**src/rtl/cart_mapper_pkg.sv**
```systemverilog
// cart_mapper_pkg: shared types and constants for the cartridge bank-switching
// mapper.
//   scheme_t        - mapping scheme codes as reported on the scheme output
//   HS_*            - hotspot addresses on the 13-bit 6507 address bus
//   E0_FIXED_SLICE  - bank permanently mapped into the top 1K slice in E0 mode
package cart_mapper_pkg;

  typedef enum logic [2:0] {
    SCHEME_NONE = 3'd0,
    SCHEME_F8   = 3'd1,
    SCHEME_FE   = 3'd2,
    SCHEME_F6   = 3'd3,
    SCHEME_F4   = 3'd4,
    SCHEME_E0   = 3'd5
  } scheme_t;

  localparam logic [12:0] HS_F8_BANK0 = 13'h1FF8;
  localparam logic [12:0] HS_F8_BANK1 = 13'h1FF9;
  localparam logic [12:0] HS_FE_BANK0 = 13'h01FE;
  localparam logic [12:0] HS_FE_BANK1 = 13'h11FE;
  localparam logic [12:0] HS_F6_FIRST = 13'h1FF6;
  localparam logic [12:0] HS_F6_LAST  = 13'h1FF9;
  localparam logic [12:0] HS_F4_FIRST = 13'h1FF4;
  localparam logic [12:0] HS_F4_LAST  = 13'h1FFB;
  localparam logic [12:0] HS_E0_FIRST = 13'h1FE0;
  localparam logic [12:0] HS_E0_LAST  = 13'h1FF7;

  localparam logic [2:0] E0_FIXED_SLICE = 3'd7;

endpackage

```
**src/rtl/cart_mapper_if.sv**
```systemverilog
// cart_mapper_if: CPU bus snoop, SPI ROM-load stream and ROM/cart-RAM result
// signals between the console core (master) and cart_mapper (slave).
//   bus_strobe    - one clk_sys pulse per CPU cycle, address stable
//   cpu_addr      - CPU address bus
//   cpu_rnw       - CPU read/not-write
//   cpu_dout      - CPU write data
//   load_active   - SPI ROM load in progress (CPU stalled)
//   load_wr       - one-cycle ROM byte write strobe from the SPI slave
//   load_addr     - ROM byte address of load_wr
//   rom_addr      - mapped ROM read address
//   cart_ram_cs   - CPU is addressing cart RAM
//   cart_ram_dout - cart RAM read data
interface cart_mapper_if #(
  parameter int ROM_AW = 15,
  parameter int CPU_AW = 13
);
  logic              bus_strobe;
  logic [CPU_AW-1:0] cpu_addr;
  logic              cpu_rnw;
  logic [7:0]        cpu_dout;
  logic              load_active;
  logic              load_wr;
  logic [ROM_AW-1:0] load_addr;
  logic [ROM_AW-1:0] rom_addr;
  logic              cart_ram_cs;
  logic [7:0]        cart_ram_dout;

  modport master (
    output bus_strobe, cpu_addr, cpu_rnw, cpu_dout,
    output load_active, load_wr, load_addr,
    input  rom_addr, cart_ram_cs, cart_ram_dout
  );

  modport slave (
    input  bus_strobe, cpu_addr, cpu_rnw, cpu_dout,
    input  load_active, load_wr, load_addr,
    output rom_addr, cart_ram_cs, cart_ram_dout
  );
endinterface

```
**src/rtl/cart_mapper_size_detect.sv**
```systemverilog
// cart_size_detect: infers the cartridge image size from the SPI ROM-load
// stream and decodes the active mapping scheme.
//   clk_sys   - system clock
//   load_wr   - ROM byte write strobe
//   load_addr - ROM byte address of load_wr
//   fe_mode   - 8K image uses FE instead of F8
//   e0_mode   - 8K image uses E0 (takes priority over fe_mode)
//   scheme    - decoded scheme
// The size register has no reset: a CPU reset must not forget the loaded
// cartridge. It powers up as 0 through the FPGA configuration.
module cart_size_detect
  import cart_mapper_pkg::*;
(
  input  logic        clk_sys,
  input  logic        load_wr,
  input  logic [14:0] load_addr,
  input  logic        fe_mode,
  input  logic        e0_mode,
  output scheme_t     scheme
);

  // bit0: 8K+, bit1: 16K+, bit2: 32K
  logic [2:0] size;

  // A write at the start of any 16K half restarts detection; the address
  // bits of that same write are still recorded, so set follows clear.
  always_ff @(posedge clk_sys) begin
    if (load_wr) begin
      if (load_addr[13:0] == 14'd0) size <= load_addr[14:12];
      else                          size <= size | load_addr[14:12];
    end
  end

  always_comb begin
    scheme = SCHEME_NONE;
    case (size)
      3'b001: begin
        if (e0_mode)      scheme = SCHEME_E0;
        else if (fe_mode) scheme = SCHEME_FE;
        else              scheme = SCHEME_F8;
      end
      3'b011:  scheme = SCHEME_F6;
      3'b111:  scheme = SCHEME_F4;
      default: scheme = SCHEME_NONE;
    endcase
  end

endmodule

```
**src/rtl/cart_mapper.sv**
```systemverilog
// cart_mapper: cartridge bank-switching mapper in front of the 32K cart ROM.
// Snoops CPU hotspot accesses, holds bank / E0 slice state and forms the ROM
// read address for NONE, F8, FE, F6, F4 and E0 cartridges.
//   clk_sys   - system clock
//   reset     - synchronous, active-high; clears bank/slice state only
//   bus       - cart_mapper_if.slave (CPU snoop, load stream, ROM/RAM result)
//   fe_mode   - 8K image uses FE
//   e0_mode   - 8K image uses E0
//   sc_enable - Superchip RAM present
//   scheme    - active scheme code
//   bank      - current bank (slice 0 bank in E0 mode)
// Build option CART_MAPPER_SC_RAM_EN adds the 128x8 Superchip RAM
// (write 1000-107F, read 1080-10FF) for F8/F6/F4; without it cart_ram_cs and
// cart_ram_dout are tied to zero.
module cart_mapper
  import cart_mapper_pkg::*;
#(
  parameter int ROM_AW = 15,
  parameter int CPU_AW = 13
) (
  input  logic        clk_sys,
  input  logic        reset,
  cart_mapper_if.slave bus,
  input  logic        fe_mode,
  input  logic        e0_mode,
  input  logic        sc_enable,
  output logic [2:0]  scheme,
  output logic [2:0]  bank
);

  scheme_t           scheme_w;
  logic [CPU_AW-1:0] a;
  logic [CPU_AW-1:0] f6_off;
  logic [CPU_AW-1:0] f4_off;
  logic              hs_take;
  logic [2:0]        bank_reg, bank_next;
  logic [2:0]        slice0_reg, slice1_reg, slice2_reg;
  logic [2:0]        slice0_next, slice1_next, slice2_next;
  logic [2:0]        e0_sel;
  logic [ROM_AW-1:0] rom_addr_w;
  logic              unused_bits;

  cart_size_detect u_size (
    .clk_sys   (clk_sys),
    .load_wr   (bus.load_wr),
    .load_addr (bus.load_addr),
    .fe_mode   (fe_mode),
    .e0_mode   (e0_mode),
    .scheme    (scheme_w)
  );

  assign a       = bus.cpu_addr;
  assign f6_off  = a - CPU_AW'(HS_F6_FIRST);
  assign f4_off  = a - CPU_AW'(HS_F4_FIRST);
  assign hs_take = bus.bus_strobe && !bus.load_active;

  // Hotspot decode: next bank/slice as if this access were a strobed one.
  always_comb begin
    bank_next   = bank_reg;
    slice0_next = slice0_reg;
    slice1_next = slice1_reg;
    slice2_next = slice2_reg;
    case (scheme_w)
      SCHEME_F8: begin
        if (a == CPU_AW'(HS_F8_BANK0))      bank_next = 3'd0;
        else if (a == CPU_AW'(HS_F8_BANK1)) bank_next = 3'd1;
      end
      SCHEME_FE: begin
        if (a == CPU_AW'(HS_FE_BANK0))      bank_next = 3'd0;
        else if (a == CPU_AW'(HS_FE_BANK1)) bank_next = 3'd1;
      end
      SCHEME_F6: begin
        if (a >= CPU_AW'(HS_F6_FIRST) && a <= CPU_AW'(HS_F6_LAST))
          bank_next = f6_off[2:0];
      end
      SCHEME_F4: begin
        if (a >= CPU_AW'(HS_F4_FIRST) && a <= CPU_AW'(HS_F4_LAST))
          bank_next = f4_off[2:0];
      end
      SCHEME_E0: begin
        // 1FE0/1FE8/1FF0 groups differ only in addr[4:3]
        if (a >= CPU_AW'(HS_E0_FIRST) && a <= CPU_AW'(HS_E0_LAST)) begin
          case (a[4:3])
            2'b00:   slice0_next = a[2:0];
            2'b01:   slice1_next = a[2:0];
            default: slice2_next = a[2:0];
          endcase
        end
      end
      default: ;
    endcase
  end

  // Bank/slice state: updated on the strobe cycle, seen from the next cycle
  always_ff @(posedge clk_sys) begin
    if (reset) begin
      bank_reg   <= 3'd0;
      slice0_reg <= 3'd0;
      slice1_reg <= 3'd1;
      slice2_reg <= 3'd2;
    end else if (hs_take) begin
      bank_reg   <= bank_next;
      slice0_reg <= slice0_next;
      slice1_reg <= slice1_next;
      slice2_reg <= slice2_next;
    end
  end

  always_comb begin
    case (a[11:10])
      2'd0:    e0_sel = slice0_reg;
      2'd1:    e0_sel = slice1_reg;
      2'd2:    e0_sel = slice2_reg;
      default: e0_sel = E0_FIXED_SLICE;
    endcase
  end

  always_comb begin
    rom_addr_w = ROM_AW'({3'b000, a[11:0]});
    case (scheme_w)
      SCHEME_F8, SCHEME_FE, SCHEME_F6, SCHEME_F4:
        rom_addr_w = ROM_AW'({bank_reg, a[11:0]});
      SCHEME_E0:
        rom_addr_w = ROM_AW'({2'b00, e0_sel, a[9:0]});
      default:
        rom_addr_w = ROM_AW'({3'b000, a[11:0]});
    endcase
  end

  assign bus.rom_addr = rom_addr_w;
  assign scheme       = scheme_w;
  assign bank         = (scheme_w == SCHEME_E0) ? slice0_reg : bank_reg;

`ifdef CART_MAPPER_SC_RAM_EN
  logic [7:0] sc_mem [128];
  logic [7:0] ram_dout_p1;
  logic       ram_sel;

  // 1000-10FF, only for the schemes that carry a Superchip
  assign ram_sel = sc_enable && (a[12:8] == 5'h10) &&
                   (scheme_w == SCHEME_F8 || scheme_w == SCHEME_F6 ||
                    scheme_w == SCHEME_F4);

  // Stage p0 -> p1: write on strobe, registered read of the addressed byte
  always_ff @(posedge clk_sys) begin
    if (ram_sel && !a[7] && hs_take) sc_mem[a[6:0]] <= bus.cpu_dout;
    ram_dout_p1 <= sc_mem[a[6:0]];
  end

  assign bus.cart_ram_cs   = ram_sel;
  assign bus.cart_ram_dout = ram_dout_p1;
  // Superchip writes are decoded by address alone
  assign unused_bits = bus.cpu_rnw;
`else
  assign bus.cart_ram_cs   = 1'b0;
  assign bus.cart_ram_dout = 8'h00;
  assign unused_bits = ^{bus.cpu_rnw, bus.cpu_dout, sc_enable};
`endif

endmodule

```
**src/flat_wrapper.sv**
```systemverilog
// flat-port wrapper written by rule: the top's interface ports become plain ports
module cart_mapper_flat import cart_mapper_pkg::*;
#(
  parameter int ROM_AW = 15,
  parameter int CPU_AW = 13
)
  (clk_sys, reset, fe_mode, e0_mode, sc_enable, scheme, bank, bus_bus_strobe, bus_cpu_addr, bus_cpu_rnw, bus_cpu_dout, bus_load_active, bus_load_wr, bus_load_addr, bus_rom_addr, bus_cart_ram_cs, bus_cart_ram_dout);
  cart_mapper_if #(.ROM_AW(ROM_AW), .CPU_AW(CPU_AW)) bus_i ();
  input  logic clk_sys;
  input  logic reset;
  input  logic fe_mode;
  input  logic e0_mode;
  input  logic sc_enable;
  output logic [2:0] scheme;
  output logic [2:0] bank;
  input wire logic [$bits(bus_i.bus_strobe)-1:0] bus_bus_strobe;
  input wire logic [$bits(bus_i.cpu_addr)-1:0] bus_cpu_addr;
  input wire logic [$bits(bus_i.cpu_rnw)-1:0] bus_cpu_rnw;
  input wire logic [$bits(bus_i.cpu_dout)-1:0] bus_cpu_dout;
  input wire logic [$bits(bus_i.load_active)-1:0] bus_load_active;
  input wire logic [$bits(bus_i.load_wr)-1:0] bus_load_wr;
  input wire logic [$bits(bus_i.load_addr)-1:0] bus_load_addr;
  output wire logic [$bits(bus_i.rom_addr)-1:0] bus_rom_addr;
  output wire logic [$bits(bus_i.cart_ram_cs)-1:0] bus_cart_ram_cs;
  output wire logic [$bits(bus_i.cart_ram_dout)-1:0] bus_cart_ram_dout;
  assign bus_i.bus_strobe = bus_bus_strobe;
  assign bus_i.cpu_addr = bus_cpu_addr;
  assign bus_i.cpu_rnw = bus_cpu_rnw;
  assign bus_i.cpu_dout = bus_cpu_dout;
  assign bus_i.load_active = bus_load_active;
  assign bus_i.load_wr = bus_load_wr;
  assign bus_i.load_addr = bus_load_addr;
  assign bus_rom_addr = bus_i.rom_addr;
  assign bus_cart_ram_cs = bus_i.cart_ram_cs;
  assign bus_cart_ram_dout = bus_i.cart_ram_dout;
  cart_mapper #(.ROM_AW(ROM_AW), .CPU_AW(CPU_AW)) u_core (.clk_sys(clk_sys), .reset(reset), .bus(bus_i), .fe_mode(fe_mode), .e0_mode(e0_mode), .sc_enable(sc_enable), .scheme(scheme), .bank(bank));
endmodule
```
**config.mk**
```make
export PLATFORM = ihp-sg13g2
export DESIGN_NAME = cart_mapper_flat
export DESIGN_NICKNAME = d
export VERILOG_FILES = /design/src/rtl/cart_mapper_pkg.sv /design/src/rtl/cart_mapper_if.sv /design/src/rtl/cart_mapper_size_detect.sv /design/src/rtl/cart_mapper.sv /design/src/flat_wrapper.sv
export SDC_FILE = /design/constraint.sdc
export NUM_CORES = 1
export LEC_CHECK = 0
export BUFFER_PORTS_ARGS = -buffer_cell sg13g2_buf_2
export CORE_UTILIZATION = 50
export DETAILED_ROUTE_END_ITERATION = 8
export PLACE_DENSITY_LB_ADDON = 0.12
export SYNTH_ARGS = -nofsm -noshare
export SYNTH_HDL_FRONTEND = slang
export SYNTH_SLANG_ARGS = --single-unit
export TNS_END_PERCENT = 1
```
**constraint.sdc**
```tcl
create_clock -name clk_sys -period 2.3 [get_ports clk_sys]
set_input_delay 0.115 -clock clk_sys [delete_from_list [all_inputs] [get_ports clk_sys]]
set_output_delay 0.115 -clock clk_sys [all_outputs]
set_load 0.02 [all_outputs]
```
After elaboration in Yosys (flattened, before gate mapping)

Index checks and enable logic that the tools add are counted.

Word-level logic and storage cells: 63
Bits of input ports: 45
Register bits after elaboration: 15

Magnitude comparators: 6
Mux-type cells: 14
Add/sub/neg operators: 2
Eq/ne operators: 19
Reductions and logical operators: 15
Bitwise operators: 2

Operator list:

| operator             | number |
|---|---|
| $eq 13x13->1 const B | 3 |
| $ge 13x13->1 const B | 3 |
| $le 13x13->1 const B | 3 |
| $pmux 15 s2          | 1 |
| $mux 3               | 9 |
| $pmux 3 s3           | 2 |
| $logic_not 14->1     | 1 |
| $eq 13x9->1 const B  | 1 |
| $pmux 3 s4           | 1 |
| $reduce_and 4->1     | 3 |
| $eq 3x2->1 const B   | 3 |
| $eq 3x3->1 const B   | 3 |
| $eq 3x1->1 const B   | 2 |
| $ne 3x1->1 const B   | 2 |
| $reduce_and 6->1     | 1 |
| $sub 3x3->3 const B  | 2 |
| $eq 2x1->1 const B   | 2 |
| $logic_and 1x1->1    | 4 |
| $logic_not 2->1      | 2 |
| $ne 2x1->1 const B   | 2 |
| $reduce_bool 4->1    | 1 |
| $reduce_or 4->1      | 1 |
| $or 3x3->3           | 1 |
| $eq 2x2->1 const B   | 1 |
| other kinds (4)      | 4 |

Logic depth before layout (Yosys ltp)

Gate-level depths: netlist of run 1.

Depth after elaboration: 6
Mapped depth: 6
Mapped depth without buffers: 5

Hierarchy

Synthesis of run 1 repeated with hierarchy kept, for this count alone.

Cells, all modules: 163
Area total of the unflattened synthesis: 2238.9 µm²

Modules (own cells, without submodules):

| module           | area each (µm²) | times used | sequential area each (µm²) | cells an instance |
|---|---|---|---|---|
| cart_mapper      | 1857.8          | 1          | 587.9                      | 136 |
| cart_size_detect | 381.0           | 1          | 147.0                      | 27 |

Least setup slack after synthesis of run 1

OpenSTA, ideal clock, no wires.

Path kind: flip-flop to flip-flop
Start: reg u_core.u_size.size[1]
End: reg u_core.slice2_reg[0]
Library setup time: 0.124 ns
Stages on the path, launching flop included: 6
Data arrival time: 0.952 ns
Path slack: 1.223 ns
Buffers on the path: 0
Cells stage by stage: dfrbpq_1 > nand2b_1 > nor4_2 > nand2b_2 > mux2_1 > nor2b_1

Cells in the longest elaborated chain, start to end: 4
Elaborated cells between the ends (all ways): 6

Ends and longest elaborated chain:

| item                                  | line                          | source |
|---|---|---|
| from (decl)                           | cart_mapper_size_detect.sv:23 | `logic [2:0] size;` |
| from (signal assigned)                | cart_mapper_size_detect.sv:29 | `if (load_addr[13:0] == 14'd0) size <= load_addr[14:12];` |
| from (signal assigned)                | cart_mapper_size_detect.sv:30 | `else size <= size \| load_addr[14:12];` |
| $eq 3x3->1 (tied with other cells)    | cart_mapper_size_detect.sv:36 | `case (size)` |
| $pmux 3 s3 (*)                        | cart_mapper_size_detect.sv:36 |  |
| $eq 3x3->1 (*)                        | cart_mapper.sv:63             | `case (scheme_w)` |
| $reduce_and 4->1 (no source line) (*) | n/a                           |  |
| to (signal assigned)                  | cart_mapper.sv:105            | `slice2_reg <= slice2_next;` |
| to (decl)                             | cart_mapper.sv:37             | `logic [2:0] slice0_reg, slice1_reg, slice2_reg;` |

Mark *: on every way between the ends. The rest lies on a longest branch, timed or not.
A chain may end at the register's enable or synchronous reset.

Worst setup path after layout of run 1

Start: reg u_core.u_size.size[1]
End: out bank[0]

Cells in the longest elaborated chain, start to end: 4
Elaborated cells between the ends (all ways): 6

Ends and longest elaborated chain:

| item                               | line                          | source |
|---|---|---|
| $eq 3x3->1 (tied with other cells) | cart_mapper_size_detect.sv:36 |  |
| $pmux 3 s3 (*)                     | cart_mapper_size_detect.sv:36 |  |
| $eq 3x3->1 (*)                     | cart_mapper.sv:132            | `assign bank = (scheme_w == SCHEME_E0) ? slice0_reg : bank_reg;` |
| $mux 3 (*)                         | cart_mapper.sv:132            |  |
| to (decl)                          | flat_wrapper.sv:15            | `output logic [2:0] bank;` |

Marked as above.

==> metrics.cfg, run 1 <==
[power]
switching_share=0.192
ir_drop_uv=2320
p_per_area_nw_per_um2=189
pwr-share-seq=0.668
p_int_uw=410
netSwitchingPower_uw=97.4
leakagePower_nw=85.0
combPwrFrac=0.132
power_frac_clock=0.199

[yosys]
synth-seq-cells=15
syn_inst=159
ys_warn_count=1
synth-simple-area-share=0.317
post-synth-top-area-cell=dfrbpq_1
synth_xor_area_frac=0.0137
netlist-cell-type-count=31
synth_top_area_share=0.348
synth_area_um2=2110
synth-main-ff-cell=dfrbpq_1
ys_top_cells_by_area=dfrbpq_1 (35%), mux2_1 (7.7%), buf_1 (6.5%)
syn_avg_cell_area_um2=13.3
synth-compound-area-share=0.127
yosysMostFrequentCell=buf_1
seq_area_frac_synth=0.348
netlist_top_cells_count=buf_1 (19), dfrbpq_1 (15), o21ai_1 (15)
synthMuxAreaShare=0.0773
synth_comb_area_leader=simple AND/OR/NAND/NOR gates

[critical_path]
worst_setup_path_start_kind=register
crit_type=register to output pin
cp-end-kind=output pin
crit_buf_inv=2
path_cells=nand2b_1 > nor2_2 > buf_1 > mux2_1 > buf_2
path_delay_family=simple AND/OR/NAND/NOR gates
required_ns=2.18
slowest_delay_ns=0.24
arrival_ns=1.23
path_max_fanout=8
crit_slowest_cell=dfrbpq_1

[timing]
clock.fmax_ghz=0.744
rsz0062_at_grt=false
period_share=0.584
slew_headroom=0.895
hold_viol=0
setup_violations=0
setup_tns_ns=0
fin_worst_skew_ns=0.00101
slew_viol_final=0
drv_fanout=0
worst_hold_slack_ns=0.0925
worstMarginPinSlew_ns=0.262
fin_crit_ns=1.34

[cts]
insertion_delay_ns=0.18
cts_sinks=15
clock-root-buffer=buf_2
cts_max_level=2
cts_buffer_depth=2
holdBufCountCts=0
cts_buffers=5
path_clk_slew_ns=0.05
cts_setup_buffers=0
cts_tree=done
cts_resized=0

[floorplan]
die-area_um2=10000
rows=16
well_tap_count=0
die_y_um=100
core_um2=3890
start_util=0.543
io_pins=75
fp.dieW_um=100

[route]
routed-wl-metal3_um=2390
wl_metal4_um=147
drt-initial-drc-count=67
routedLengthmetal2_um=2470
vias_per_cell=5.37
vias=1208
wirelength_um=5010
drc=0
post_drt_wl_per_cell_um=22.3
top_layer=Metal4
dr.pass1.iters=4
ant_nets=0

[place]
gp_congestion=0.592
dp_cells=219
placed_cell_area_um2=2630
numPortBuffers=55
dpl.hpwl_um=4280

[final_layout]
final_cells=225
nets=271
syn_to_final_growth_pct=27.1
drive_gt1_frac=0.284
final_area_um2=2680
n_antenna_cell=0

[status]
status=completed

[global_route]
grt_pass1_vias=1219
grt_pass1_wl_um=7550
grtUsageTotal=0.0711
grt_max_degree=9
antenna_found_initial=0
gr-total-overflow=0

[worst_hold_path]
hold_path_class=primary input to register

[run]
cap_violations=0

==> per-stage QoR <==
| step | total power [mW] | setup WS (ns) | utilization |
|---|---|---|---|
| after global routing | 0.526 | 0.815 | 0.690 |
| after CTS | 0.509 | 0.939 | 0.690 |
| after global placement | 0.408 | 1.05 | 0.677 |
| after detailed placement | 0.409 | 1.03 | 0.677 |
| final | 0.507 | 0.956 | 0.690 |
| after floorplan | 0.377 | 1.22 | - |
==> cell usage in the layout (no fill, tap or decap), types with 2 or more instances in the layout <==
cell type / instances
or4_1: 2
tielo: 9
nor2_1: 12
or2_1: 4
dfrbpq_1: 15
tiehi: 15
nand2b_1: 7
nand3b_1: 2
buf_1: 4
nand3_1: 4
nor4_1: 5
inv_1: 13
a21oi_1: 8
nand4_1: 4
a22oi_1: 3
nand2_1: 11
o21ai_1: 15
nor4_2: 2
buf_2: 60
nor3_1: 8
nor2b_1: 5
mux2_1: 9
==> metal layers <==
metal | track usage | up-vias
Metal1 | - | 649
Metal2 | 0.169 | 532
Metal3 | 0.120 | 27
Metal4 | 0.00149 | 0
Metal5 | 0 | -
==> cell type report <==
type	count	area, um2
Fill cell	212	1210
Multi-Input combinational cell	109	1130
Sequential cell	15	735
Timing Repair Buffer	59	528
Tie cell	24	174
Inverter	12	65.3
Clock buffer	5	45.4
Clock inverter	1	5.44
==> tightest hold or removal path, stage by stage <==
cell and delay (ns):
buf_2 0.06, nand2_1 0.03, o21ai_1 0.04
==> worst paths after layout <==
check / startpoint / endpoint / slack (ns) / cells after the start
setup / recovery: u_core.u_size.size[1]$_DFFE_PP_ / bank[0] / 0.96 / 5
setup reg to reg: u_core.u_size.size[1]$_DFFE_PP_ / u_core.slice2_reg[0]$_SDFFE_PP0P_ / 1.06 / 5
hold reg to reg: u_core.slice1_reg[2]$_SDFFE_PP0P_ / u_core.slice1_reg[2]$_SDFFE_PP0P_ / 0.32 / 2
hold / removal: bus_load_addr[14] / u_core.u_size.size[2]$_DFFE_PP_ / 0.09 / 3
==> logic make-up (layout without fill, tap and decap cells) <==
group,after synthesis,count (layout)
other,2,24
buffers and inverters,33,77
flip-flops,15,15
multiplexers,9,9
XOR/XNOR,2,2
AND/OR/NAND/NOR,70,70
AO/OA/AOI/OAI,28,28
==> power by group through the flow <==
stage | clock [mW] | sequential (mW) | combinational [mW]
final | 0.101 | 0.339 | 0.0670
after global routing | 0.115 | 0.338 | 0.0726
after CTS | 0.104 | 0.339 | 0.0656
after global placement | 0 | 0.343 | 0.0641
after floorplan | 0 | 0.343 | 0.0339
after detailed placement | 0 | 0.343 | 0.0654
Power figures use the tool's default switching activity.
==> inputs of run 2 (changes only) <==
--- a/config.mk
+++ b/config.mk
@@ -6,7 +6,7 @@
 export NUM_CORES = 1
 export LEC_CHECK = 0
 export BUFFER_PORTS_ARGS = -buffer_cell sg13g2_buf_2
-export CORE_UTILIZATION = 50
+export CORE_UTILIZATION = 46
 export DETAILED_ROUTE_END_ITERATION = 8
 export PLACE_DENSITY_LB_ADDON = 0.12
 export SYNTH_ARGS = -nofsm -noshare
==> constraint.sdc (replaced) <==
create_clock -name clk_sys -period 1.4 [get_ports clk_sys]
set_input_delay 0.07 -clock clk_sys [delete_from_list [all_inputs] [get_ports clk_sys]]
set_output_delay 0.07 -clock clk_sys [all_outputs]
set_load 0.02 [all_outputs]
==> metrics.cfg, run 2 (synthesis gave the netlist of run 1 again) <==
[status]
status=completed

[timing]
fin_crit_ns=1.29
period_share=0.922
clock.fmax_ghz=0.775
setup_tns_ns=0
setup_violations=0
drv_fanout=0
fin_worst_skew_ns=0.00425
slew_headroom=0.899
worst_hold_slack_ns=0.0391
slew_viol_final=0
fin_ws_ns=0.109
hold_viol=0
worstMarginPinSlew_ns=0.254

[place]
numPortBuffers=55
dpl.hpwl_um=4530
dp_cells=220
preCtsSetupSlack_ns=0.176
gp_congestion=0.590
placed_cell_area_um2=2640

[critical_path]
worst_setup_path_start_kind=register
path_max_fanout=8
arrival_ns=1.22
cp-end-kind=output pin
required_ns=1.33
crit_type=register to output pin

[global_route]
grtUsageTotal=0.0710
antenna_found_initial=0
grt_pass1_wl_um=7960
gr-total-overflow=0
grt_pass1_vias=1159
grt_max_degree=9

[cts]
holdBufCountCts=0
cts_buffers=5
cts_resized=0
cts_buffer_depth=2
insertion_delay_ns=0.18
clock-root-buffer=buf_2
cts_tree=done
path_clk_slew_ns=0.05
cts_max_level=2
cts_sinks=15

[route]
routedLengthmetal2_um=2870
wirelength_um=5280
post_drt_wl_per_cell_um=22.9
routed-wl-metal3_um=2230
vias=1214
dr.pass1.iters=4
drc=0
wl_metal4_um=182
ant_nets=0
drt-initial-drc-count=63
vias_per_cell=5.28

[floorplan]
well_tap_count=0
core_um2=4320
die-area_um2=10600
io_pins=75
start_util=0.489
die_y_um=103
fp.dieW_um=103
rows=17

[worst_hold_path]
hold_path_class=primary input to register

[final_layout]
syn_to_final_growth_pct=28.8
final_common_cell=buf_2
final_area_um2=2720
nets=276
n_antenna_cell=0
final_cells=230
drive_gt1_frac=0.278
layout_common_cells=buf_2 (60), o21ai_1 (15), dfrbpq_1 (15), tiehi (15), inv_1 (13)

[power]
leakagePower_nw=108
p_per_area_nw_per_um2=306
ir_drop_uv=2430

[run]
cap_violations=0

## run 2: cell types whose count changed in the layout (fill, tap and decap cells not counted)
cell / before / now
buf_1: 4 / 9
## run 2: timing repair
| action | in CTS | in global routing |
|---|---|---|
| endpoints found under the hold margin | 0 | 0 |
| setup buffers | 0 | 4 |
| endpoints found under the setup margin | 0 | 4 |
## run 2: worst max-delay path: stages, from the launching register on
cell and delay [ns]:
dfrbpq_1 0.24, nand2b_1 0.19, nor2_2 0.19, buf_1 0.15, mux2_1 0.17, buf_2 0.10
## run 2: area by class of cell
cell class | count | area, um2
repair buffers | 64 | 564
fillers | 250 | 1600
inverters | 12 | 65.3
clock buffers | 5 | 45.4
multi-input cells | 109 | 1130
flip-flops and latches | 15 | 735
tie cells | 24 | 174
clock inverters | 1 | 5.44
## run 2: metal layers
metal,vias to the layer above,track usage,share of wire
Metal5,-,0,0
Metal4,0,0,0.034
Metal1,665,-,-
Metal3,36,0.100,0.42
Metal2,513,0.197,0.54
## run 2: power by group
group | switching, mW | total [mW] | internal (mW)
sequential | 0.0000226 | 0.557 | 0.557
clock | 0.0929 | 0.165 | 0.0725
combinational | 0.0669 | 0.111 | 0.0436
## run 2: worst paths after layout
check                                     from                           endpoint  slack [ns]  cells after the start
min                          bus_load_addr[14]    u_core.u_size.size[2]$_DFFE_PP_        0.04                      3
max reg2reg    u_core.u_size.size[2]$_DFFE_PP_    u_core.bank_reg[0]$_SDFFE_PP0P_        0.19                      6
max            u_core.u_size.size[1]$_DFFE_PP_                            bank[0]        0.11                      5
min reg2reg  u_core.slice1_reg[2]$_SDFFE_PP0P_  u_core.slice1_reg[2]$_SDFFE_PP0P_        0.31                      2
## run 2: per-stage QoR
step / total power, mW / utilization
6_report: 0.833 / 0.630
5_1_grt: 0.867 / 0.630
4_1_cts: 0.834 / 0.623
3_5_place_dp: 0.672 / 0.611
3_3_place_gp: 0.669 / 0.611
2_1_floorplan: 0.620 / -
==> inputs of run 3 (changes only) <==
--- a/config.mk
+++ b/config.mk
@@ -5,8 +5,10 @@
 export SDC_FILE = /design/constraint.sdc
 export NUM_CORES = 1
 export LEC_CHECK = 0
+export ABC_AREA = 1
 export BUFFER_PORTS_ARGS = -buffer_cell sg13g2_buf_2
-export CORE_UTILIZATION = 46
+export CORE_UTILIZATION = 47
+export CTS_CLUSTER_SIZE = 5
 export DETAILED_ROUTE_END_ITERATION = 8
 export PLACE_DENSITY_LB_ADDON = 0.12
 export SYNTH_ARGS = -nofsm -noshare
==> metrics.cfg, run 3 <==
[timing]
drv_fanout=0
period_share=0.866
hold_viol=0
setup_violations=0
worstMarginPinSlew_ns=0.212
rsz0062_at_grt=false
setup_tns_ns=0
slew_headroom=0.915
clock.fmax_ghz=0.825
fin_worst_skew_ns=0.00217
slew_viol_final=0
fin_crit_ns=1.21

[place]
placed_cell_area_um2=2760
gp_congestion=0.559
numPortBuffers=55
dpl.hpwl_um=4260

[global_route]
grtUsageTotal=0.0698
antenna_found_initial=0
grt_pass1_vias=1377
grt_pass1_wl_um=8270
grt_max_degree=9
gr-total-overflow=0

[final_layout]
seqCellArea_um2=735
nFillCells=267
n_antenna_cell=0
multiInputGateArea_um2=1180
final_common_cell=buf_2
nets=317
syn_to_final_growth_pct=27.4
final_area_um2=2840
drive_gt1_frac=0.244
layout_common_cells=buf_2 (61), nand2_1 (39), inv_1 (27), nor2_1 (19), nand3_1 (17)

[route]
vias=1296
dr.pass1.iters=4
drc=0
ant_nets=0
post_drt_wl_per_cell_um=18.7
drt-initial-drc-count=74
vias_per_cell=4.78
wirelength_um=5080

[floorplan]
die-area_um2=10800
start_util=0.508
rows=17
die_y_um=104
fp.dieW_um=104
core_um2=4380
well_tap_count=0
io_pins=75

[critical_path]
path_delay_family=simple AND/OR/NAND/NOR gates
path_cells=buf_1 > nor2_1 > nor2b_1 > nand2_1 > nand2_1 > nand2_1 > a21oi_1 > nand3_1 > nand2_1 > nor2b_1
crit_buf_inv=1
arrival_ns=1.27
crit_slowest_cell=dfrbpq_1
crit_type=register to register
worst_setup_path_start_kind=register
cp-end-kind=register
required_ns=1.46
cp_common_cell=nand2_1
path_max_fanout=7
slowest_delay_ns=0.20

[yosys]
ys_top_cells_by_area=dfrbpq_1 (33%), nand2_1 (13%), nand3_1 (6.9%)
synth_top_area_share=0.330
netlist_top_cells_count=nand2_1 (39), inv_1 (26), buf_1 (20)
syn_inst=202
netlist-cell-type-count=22
seq_area_frac_synth=0.330
yosysMostFrequentCell=nand2_1
synth_area_um2=2230
ys_warn_count=1
syn_avg_cell_area_um2=11.0
synth-seq-cells=15
post-synth-top-area-cell=dfrbpq_1
synth-main-ff-cell=dfrbpq_1

[power]
p_per_area_nw_per_um2=296
leakagePower_nw=104
total_power_uw=839
ir_drop_uv=5190

[cts]
cts_buffers=5
cts_max_level=2
clock-root-buffer=buf_2
cts_tree=done
insertion_delay_ns=0.18
cts_buffer_depth=2
cts_setup_buffers=0
cts_resized=0
cts_sinks=15
holdBufCountCts=0
path_clk_slew_ns=0.05

[run]
cap_violations=0

[worst_hold_path]
hold_path_class=primary input to register

[status]
status=completed

run 3: layer usage:
layer,GRT usage,share of wire,vias to the layer above,wire length [um]
Metal1,-,-,754,-
Metal2,0.173,0.53,534,2700
Metal3,0.113,0.46,8,2340
Metal4,0,0.0067,0,34
Metal5,0,0,-,0
run 3: layout make-up:
cell class,count,area share
clock buffers,5,0.0160
clock inverters,1,0.00192
inverters,28,0.0550
multi-input cells,137,0.415
flip-flops and latches,15,0.259
tie cells,24,0.0614
repair buffers,61,0.192
run 3: through the flow:
| step | hold WS (ns) | setup WS (ns) | util | cells |
|---|---|---|---|---|
| 2_1_floorplan | 0.123 | 0.388 | - | 224 |
| 6_report | 0.0258 | 0.188 | 0.647 | 271 |
| 5_1_grt | 0.0105 | 0.0101 | 0.647 | 271 |
| 4_1_cts | 0.0183 | 0.111 | 0.642 | 268 |
| 3_3_place_gp | 0.220 | 0.157 | 0.630 | 262 |
| 3_5_place_dp | 0.220 | 0.176 | 0.630 | 262 |
run 3: kinds of logic after synthesis:
| family | count (synthesis) | share of synthesized area |
|---|---|---|
| AO/OA/AOI/OAI | 31 | 0.130 |
| flip-flops | 15 | 0.330 |
| buffers and inverters | 48 | 0.135 |
| AND/OR/NAND/NOR | 106 | 0.398 |
| other | 2 | 0.00652 |
run 3: where the power goes:
| part | switching, mW | total, mW | internal, mW |
|---|---|---|---|
| logic | 0.0692 | 0.116 | 0.0467 |
| clock network | 0.0933 | 0.166 | 0.0725 |
| registers | 0.0000140 | 0.557 | 0.557 |
| total | 0.162 | 0.839 | 0.676 |
run 3: final timing paths:
path                                      from                                 to  slack (ns)  depth (start not counted)
max            u_core.u_size.size[2]$_DFFE_PP_    u_core.bank_reg[2]$_SDFFE_PP0P_        0.19                         10
min                                      reset  u_core.slice0_reg[0]$_SDFFE_PP0P_        0.03                          2
max reg2reg    u_core.u_size.size[2]$_DFFE_PP_    u_core.bank_reg[2]$_SDFFE_PP0P_        0.19                         10
min reg2reg  u_core.slice2_reg[2]$_SDFFE_PP0P_  u_core.slice2_reg[2]$_SDFFE_PP0P_        0.29                          2
